[src/rtl/mips_multicycle_core.sv]
// Multi-cycle MIPS-subset core with a single shared word memory port.
// Sequence per instruction: FETCH -> DECODE -> EXEC -> (MEM) -> (WB).
// The memory port outputs are registered, so addr/we/wdata are held
// constant for as long as a transfer is outstanding.
// Memory handshake: a transfer is outstanding while mem_req=1. It completes
// on the rising edge where mem_req=1 and mem_ready=1. mem_addr, mem_we and
// mem_wdata stay stable until that edge. mem_ready is ignored while mem_req=0.
module mips_multicycle_core #(
  parameter logic [31:0] RESET_PC = 32'h0000_3000,
  parameter int unsigned MEM_AW   = 30,
  parameter bit          HALT_ILL = 1'b1
) (
  input  logic              Clk,
  input  logic              Reset,
  output logic              mem_req,
  output logic              mem_we,
  output logic [MEM_AW-1:0] mem_addr,
  output logic [31:0]       mem_wdata,
  input  logic [31:0]       mem_rdata,
  input  logic              mem_ready,
  output logic              halted,
  output logic [31:0]       pc_dbg,
  output logic [2:0]        state_dbg
);

  typedef enum logic [2:0] {
    FETCH  = 3'd0,
    DECODE = 3'd1,
    EXEC   = 3'd2,
    MEM    = 3'd3,
    WB     = 3'd4,
    HALT   = 3'd5
  } state_t;

  state_t state, state_n;

  logic [31:0] pc, pc_n;
  logic [31:0] ir;
  logic [31:0] a_q, b_q;
  logic [31:0] alu_out, alu_res;
  logic [31:0] mdr;
  logic [31:0] gpr [32];

  logic              req_n, we_n;
  logic [MEM_AW-1:0] addr_n;
  logic [31:0]       wdata_n;
  logic              ir_load, ab_load, alu_load, mdr_load, gpr_we;

  // Instruction fields
  logic [5:0]  op, funct;
  logic [4:0]  rs, rt, rd;
  logic [15:0] imm;
  logic [31:0] sext, zext, br_off, j_target;

  assign op       = ir[31:26];
  assign rs       = ir[25:21];
  assign rt       = ir[20:16];
  assign rd       = ir[15:11];
  assign funct    = ir[5:0];
  assign imm      = ir[15:0];
  assign sext     = {{16{imm[15]}}, imm};
  assign zext     = {16'h0000, imm};
  assign br_off   = {sext[29:0], 2'b00};
  assign j_target = {pc[31:28], ir[25:0], 2'b00};

  logic is_r, r_alu, r_nop, is_addiu, is_ori, is_lui, is_lw, is_sw;
  logic is_beq, is_bne, is_j, legal, taken;
  logic [4:0]  wb_dest;
  logic [31:0] wb_data;
  logic        wb_en;

  // Opcode/funct decode, legality and writeback selection
  always_comb begin
    is_r     = (op == 6'h00);
    r_alu    = is_r && (funct == 6'h21 || funct == 6'h23 || funct == 6'h24 ||
                        funct == 6'h25 || funct == 6'h2A);
    r_nop    = is_r && (funct == 6'h00);
    is_addiu = (op == 6'h09);
    is_ori   = (op == 6'h0D);
    is_lui   = (op == 6'h0F);
    is_lw    = (op == 6'h23);
    is_sw    = (op == 6'h2B);
    is_beq   = (op == 6'h04);
    is_bne   = (op == 6'h05);
    is_j     = (op == 6'h02);
    legal    = r_alu || r_nop || is_addiu || is_ori || is_lui || is_lw ||
               is_sw || is_beq || is_bne || is_j;
    taken    = (is_beq && (a_q == b_q)) || (is_bne && (a_q != b_q));
    wb_dest  = is_r ? rd : rt;
    wb_data  = is_lw ? mdr : alu_out;
    // An illegal instruction that reaches WB (HALT_ILL=0) writes nothing.
    wb_en    = (r_alu || is_addiu || is_ori || is_lui || is_lw) && (wb_dest != 5'd0);
  end

  // ALU: R-type by funct, immediates by opcode; lw/sw use the add path
  always_comb begin
    alu_res = 32'h0;
    if (is_r) begin
      case (funct)
        6'h21:   alu_res = a_q + b_q;
        6'h23:   alu_res = a_q - b_q;
        6'h24:   alu_res = a_q & b_q;
        6'h25:   alu_res = a_q | b_q;
        6'h2A:   alu_res = {31'h0, ($signed(a_q) < $signed(b_q))};
        default: alu_res = 32'h0;
      endcase
    end else if (is_ori) begin
      alu_res = a_q | zext;
    end else if (is_lui) begin
      alu_res = {imm, 16'h0000};
    end else begin
      alu_res = a_q + sext;
    end
  end

  // Next state, PC update, memory-port next values and datapath strobes
  always_comb begin
    state_n  = state;
    pc_n     = pc;
    req_n    = mem_req;
    we_n     = mem_we;
    addr_n   = mem_addr;
    wdata_n  = mem_wdata;
    ir_load  = 1'b0;
    ab_load  = 1'b0;
    alu_load = 1'b0;
    mdr_load = 1'b0;
    gpr_we   = 1'b0;
    case (state)
      FETCH: begin
        if (!mem_req) begin
          // Only after reset: the request is raised one cycle into FETCH.
          req_n  = 1'b1;
          we_n   = 1'b0;
          addr_n = pc[MEM_AW+1:2];
        end else if (mem_ready) begin
          ir_load = 1'b1;
          pc_n    = pc + 32'd4;
          req_n   = 1'b0;
          state_n = DECODE;
        end
      end
      DECODE: begin
        ab_load = 1'b1;
        if (!legal && HALT_ILL) state_n = HALT;
        else                    state_n = EXEC;
      end
      EXEC: begin
        alu_load = 1'b1;
        if (is_beq || is_bne || is_j) begin
          if (is_j)       pc_n = j_target;
          else if (taken) pc_n = pc + br_off;
          state_n = FETCH;
          req_n   = 1'b1;
          we_n    = 1'b0;
          addr_n  = pc_n[MEM_AW+1:2];
        end else if (is_lw || is_sw) begin
          state_n = MEM;
          req_n   = 1'b1;
          we_n    = is_sw;
          addr_n  = alu_res[MEM_AW+1:2];
          wdata_n = b_q;
        end else begin
          state_n = WB;
        end
      end
      MEM: begin
        if (mem_ready) begin
          we_n = 1'b0;
          if (is_lw) begin
            mdr_load = 1'b1;
            req_n    = 1'b0;
            state_n  = WB;
          end else begin
            // Store done: next fetch request follows back-to-back.
            req_n   = 1'b1;
            addr_n  = pc[MEM_AW+1:2];
            state_n = FETCH;
          end
        end
      end
      WB: begin
        gpr_we  = wb_en;
        req_n   = 1'b1;
        we_n    = 1'b0;
        addr_n  = pc[MEM_AW+1:2];
        state_n = FETCH;
      end
      HALT: begin
        req_n = 1'b0;
        we_n  = 1'b0;
      end
      default: state_n = FETCH;
    endcase
  end

  // FSM state register
  always_ff @(posedge Clk or negedge Reset) begin
    if (!Reset) state <= FETCH;
    else        state <= state_n;
  end

  // Datapath, register file and memory-port registers
  always_ff @(posedge Clk or negedge Reset) begin
    if (!Reset) begin
      pc        <= {RESET_PC[31:2], 2'b00};
      ir        <= 32'h0;
      a_q       <= 32'h0;
      b_q       <= 32'h0;
      alu_out   <= 32'h0;
      mdr       <= 32'h0;
      mem_req   <= 1'b0;
      mem_we    <= 1'b0;
      mem_addr  <= '0;
      mem_wdata <= 32'h0;
      for (int i = 0; i < 32; i++) gpr[i] <= 32'h0;
    end else begin
      pc        <= pc_n;
      mem_req   <= req_n;
      mem_we    <= we_n;
      mem_addr  <= addr_n;
      mem_wdata <= wdata_n;
      if (ir_load)  ir      <= mem_rdata;
      if (ab_load) begin
        a_q <= (rs == 5'd0) ? 32'h0 : gpr[rs];
        b_q <= (rt == 5'd0) ? 32'h0 : gpr[rt];
      end
      if (alu_load) alu_out <= alu_res;
      if (mdr_load) mdr     <= mem_rdata;
      if (gpr_we)   gpr[wb_dest] <= wb_data;
    end
  end

  assign halted    = (state == HALT);
  assign pc_dbg    = pc;
  assign state_dbg = state;

endmodule

[config.mk]
export PLATFORM = ihp-sg13g2
export DESIGN_NAME = mips_multicycle_core
export DESIGN_NICKNAME = d
export VERILOG_FILES = /design/src/rtl/mips_multicycle_core.sv
export SDC_FILE = /design/constraint.sdc
export NUM_CORES = 2
export LEC_CHECK = 0
export CORE_MARGIN = 20
export CORE_UTILIZATION = 45
export DETAILED_ROUTE_END_ITERATION = 16
export DONT_BUFFER_PORTS = 1
export PLACE_DENSITY = 0.71
export SYNTH_ARGS = -nofsm -noshare
export SYNTH_HDL_FRONTEND = slang
export SYNTH_SLANG_ARGS = --single-unit
export TNS_END_PERCENT = 50
[constraint.sdc]
create_clock -name Clk -period 2.9 [get_ports Clk]
set_input_delay 0.29 -clock Clk [delete_from_list [all_inputs] [get_ports Clk]]
set_output_delay 0.29 -clock Clk [all_outputs]
set_load 0.005 [all_outputs]
==> impl_results.md <==
* Status: finished with violations
* Failing checks: negative hold slack, max-fanout violations
* Worst Setup Path Type: flop to flop
* Global-route wire length before repair at 490.4 mm
* Reported max-cap violation count at 0
* Metal4 Routed Length at 27.31 mm
* Max-fanout violation count at 1
* Ys Warns at 1
* Final Wtd Congestion at 0.5609
* Hold Fails Final Rpt at 25
* Gr ovfl total at 0
* DR WL/cell at 42.22 um
* Seq cells post-synth at 1,249
* Top FF cell, synth: dfrbpq_1
* I/O Buffers at 0
* Clk sink count at between 1,000 and 1,500
* Initial antenna violation count at 2
* Commonest non-fill, non-tap cells in the layout: 1,249 x dfrbpq_1, 1,111 x nor2_1, 1,096 x a21oi_1
* N_diodes at 0
* Post-route cell area at between 0.1 and 0.15 sq mm
* Max IR drop VDD at approximately 0.019 V
* Sequential-to-total area share from yosys stat at 0.4538
* Initial core utilization at 0.4527
* CP max stage delay at 0.29 ns
* Final worst slack at around 0.16 ns
* Finished Layout Cells at 8,015
* Worst Path Required at roughly 3.2 ns
* Tapcell Cnt at 0
* DRC at 0
* Total CTS buffers at 206
* Metal2 WL at 158.7 mm
* Cell variety after synth at just over 40
* Hold Path Class: input pin to asynchronous set/reset pin
* Cells after Synth at 7,326
* CTS tree: built
* Vias post-DR at between 60,000 and 70,000
* Post-place instance area at 0.1373 sq mm
* Layout area overhead at 9.362%
* DR WL Metal3 at 150.9 mm
* First-iteration detailed-routing DRC count at 5,265
* Worst-Margin Slew at 0.8998 ns
* TritonRoute pass-1 iters at 5
* Dpl ws at 0.09138 ns
* Crit path launch type: flop
* Routed Wire Length at 338.4 mm
* Die ar. at roughly 0.35 sq mm
* Max Fclk at 0.3656 GHz
* Power, Total at approximately 0.074 W
* Tot GR Track Use at 0.1220
* Placed Cells at 7,766
* Bufs on Longest Clock Path at 4
* Power density cells at 498.8 mW/mm^2
* Slew Limit Fails at 0
* Core Area at 0.2979 sq mm
* Clk slew on worst S/H paths at 0.03 ns
* Synth area leader: dfrbpq_1
* NumNets Final at 8,047
* Worst path bufs/invs at 0
* Detail Route Antenna Nets at 0
* Skew-Pair Late Insertion Delay at 0.43 ns
* Yosys top cell area share at 0.4538
* Die X at 587.4 um
* Post-DP HPWL at around 260 mm
* Post-layout util at 0.4951
* Io pins at between 100 and 150
* P_leak at 10,420 nW
* Worst Path Max Fanout at 8
* Max-Slew Margin vs Limit at 0.6412
* Vias in the first global route at 60,076
* H-Tree Depth at 5
* Largest net degree at the start of global routing at 34
* Slowest CP cell: nor4_2
* Syn_area_per_cell at between 15 and 20 sq um
* Critical path endpoint category: flop
* RSZ-0062 raised after global routing: true
* Die H at 587.4 um
* Worst hold slack at -0.009403 ns
* Final Setup Violations at 0
* Final Cycle Share at 0.9432
* Delay-heaviest family, CP: simple AND/OR/NAND/NOR gates
* Commonest non-fill, non-tap cell in the layout: dfrbpq_1
* Min Tclk post-route at 2.735 ns
* Top cells by area, synth: dfrbpq_1 45%, mux4_1 16%, a21oi_1 7.4%, nor2_1 6.0%, o21ai_1 3.5%
* Share of layout cells above drive strength 1 at 0.07286
* Via density at 7.801
* Root buf cell: buf_16
* Critical-path cell list: a21o_1 > a221oi_1 > o21ai_1 > a221oi_1 > nor4_2 > or4_1 > nand2_1 > xnor2_1 > a21oi_1 > nor4_2 > a21o_1 > o21ai_1
* WP data arrival at 3.04 ns
* Mapped cell area at 0.1348 sq mm
* Core Rows at 144
* Worst clock skew at 0.01566 ns
[worst paths after layout]
kind / cells past startpoint / endpoint / start / slack (ns)
setup / recovery: 12 / mem_addr[22] / ir[0] / 0.16
hold / removal: 0 / gpr[56] / Reset / -0.009
setup reg to reg: 12 / mem_addr[22] / ir[0] / 0.16
hold reg to reg: 2 / alu_out[1] / alu_out[1] / 0.28
max in group asynchronous: 11 / gpr[357] / Reset / 0.62
min in group Clk: 3 / state_dbg[2] / mem_ready / 0.13
[power breakdown]
group	switching (W)	internal, W	total [W]
Clock	0.00543	0.0105	0.0160
Combinational	0.0131	0.0141	0.0272
Sequential	0.00219	0.0282	0.0304
[cells by family (layout without fill, tap and decap cells)]
group,count (synthesis),in the layout,synth area share
AO/OA/AOI/OAI,1929,1929,0.1372
other,1,2,0.00005383
buffers and inverters,1110,1798,0.07922
AND/OR/NAND/NOR,2176,2176,0.1313
flip-flops,1249,1249,0.4538
multiplexers,761,761,0.1877
XOR/XNOR,100,100,0.01077
[area by class of cell]
class | instances | area [sq um]
clock buffer | 210 | 9526
clock inverter | 1 | 5.443
fill | 16001 | 150400
timing repair buffer | 1431 | 12880
multi-input combinational | 4966 | 62970
sequential | 1249 | 61190
inverter | 156 | 874.5
tie | 2 | 14.52
[state kept, by name, indices dropped and copies added, names as in the netlist]
name / count
ir: 32
mem_addr: 30
mem_req: 1
mem_wdata: 32
pc_dbg: 30
b_q: 32
mem_we: 1
gpr: 992
mdr: 32
alu_out: 32
state_dbg: 3
a_q: 32
[worst register-to-register path, stage by stage (launching register included)]
cell and delay [ns]:
dfrbpq_1 0.27, a21o_1 0.18, a221oi_1 0.10, o21ai_1 0.20, a221oi_1 0.15, nor4_2 0.29
or4_1 0.26, nand2_1 0.25, xnor2_1 0.25, a21oi_1 0.15, nor4_2 0.26, a21o_1 0.19
o21ai_1 0.06
[Yosys cell counts, types with 38 or more instances]
cell and number:
a21o_1 68, a21oi_1 1096, a221oi_1 84, a22oi_1 152, and2_1 85, buf_1 551
buf_2 174, buf_4 134, buf_8 93, dfrbpq_1 1249, inv_1 146, mux2_1 185
mux4_1 576, nand2_1 406, nand2b_1 122, nand3_1 110, nand4_1 38, nor2_1 1111
nor2b_1 40, nor3_1 95, o21ai_1 525, xnor2_1 65
[through the flow]
step | hold WS, ns | TNS, ns
finish | -0.009403 | 0
global route | 0.01911 | -0.007366
CTS | 0.0006787 | 0
detailed placement | 0.2788 | 0
global placement | 0.2754 | 0
floorplan | 0.2633 | 0
[layer usage]
metal,up-vias,track usage,share of wire
Metal1,29066,-,-
Metal2,30197,0.2871,0.47
Metal3,3166,0.1963,0.45
Metal4,97,0.01302,0.081
Metal5,-,0.0008769,0.0043
[what timing repair did]
action,in CTS,in global routing
hold endpoints to repair,66,0
hold buffers,33,0
setup endpoints to repair,0,17
resized for setup,0,2
setup buffers,0,5
Note: power is estimated with default switching activity, not from simulation.
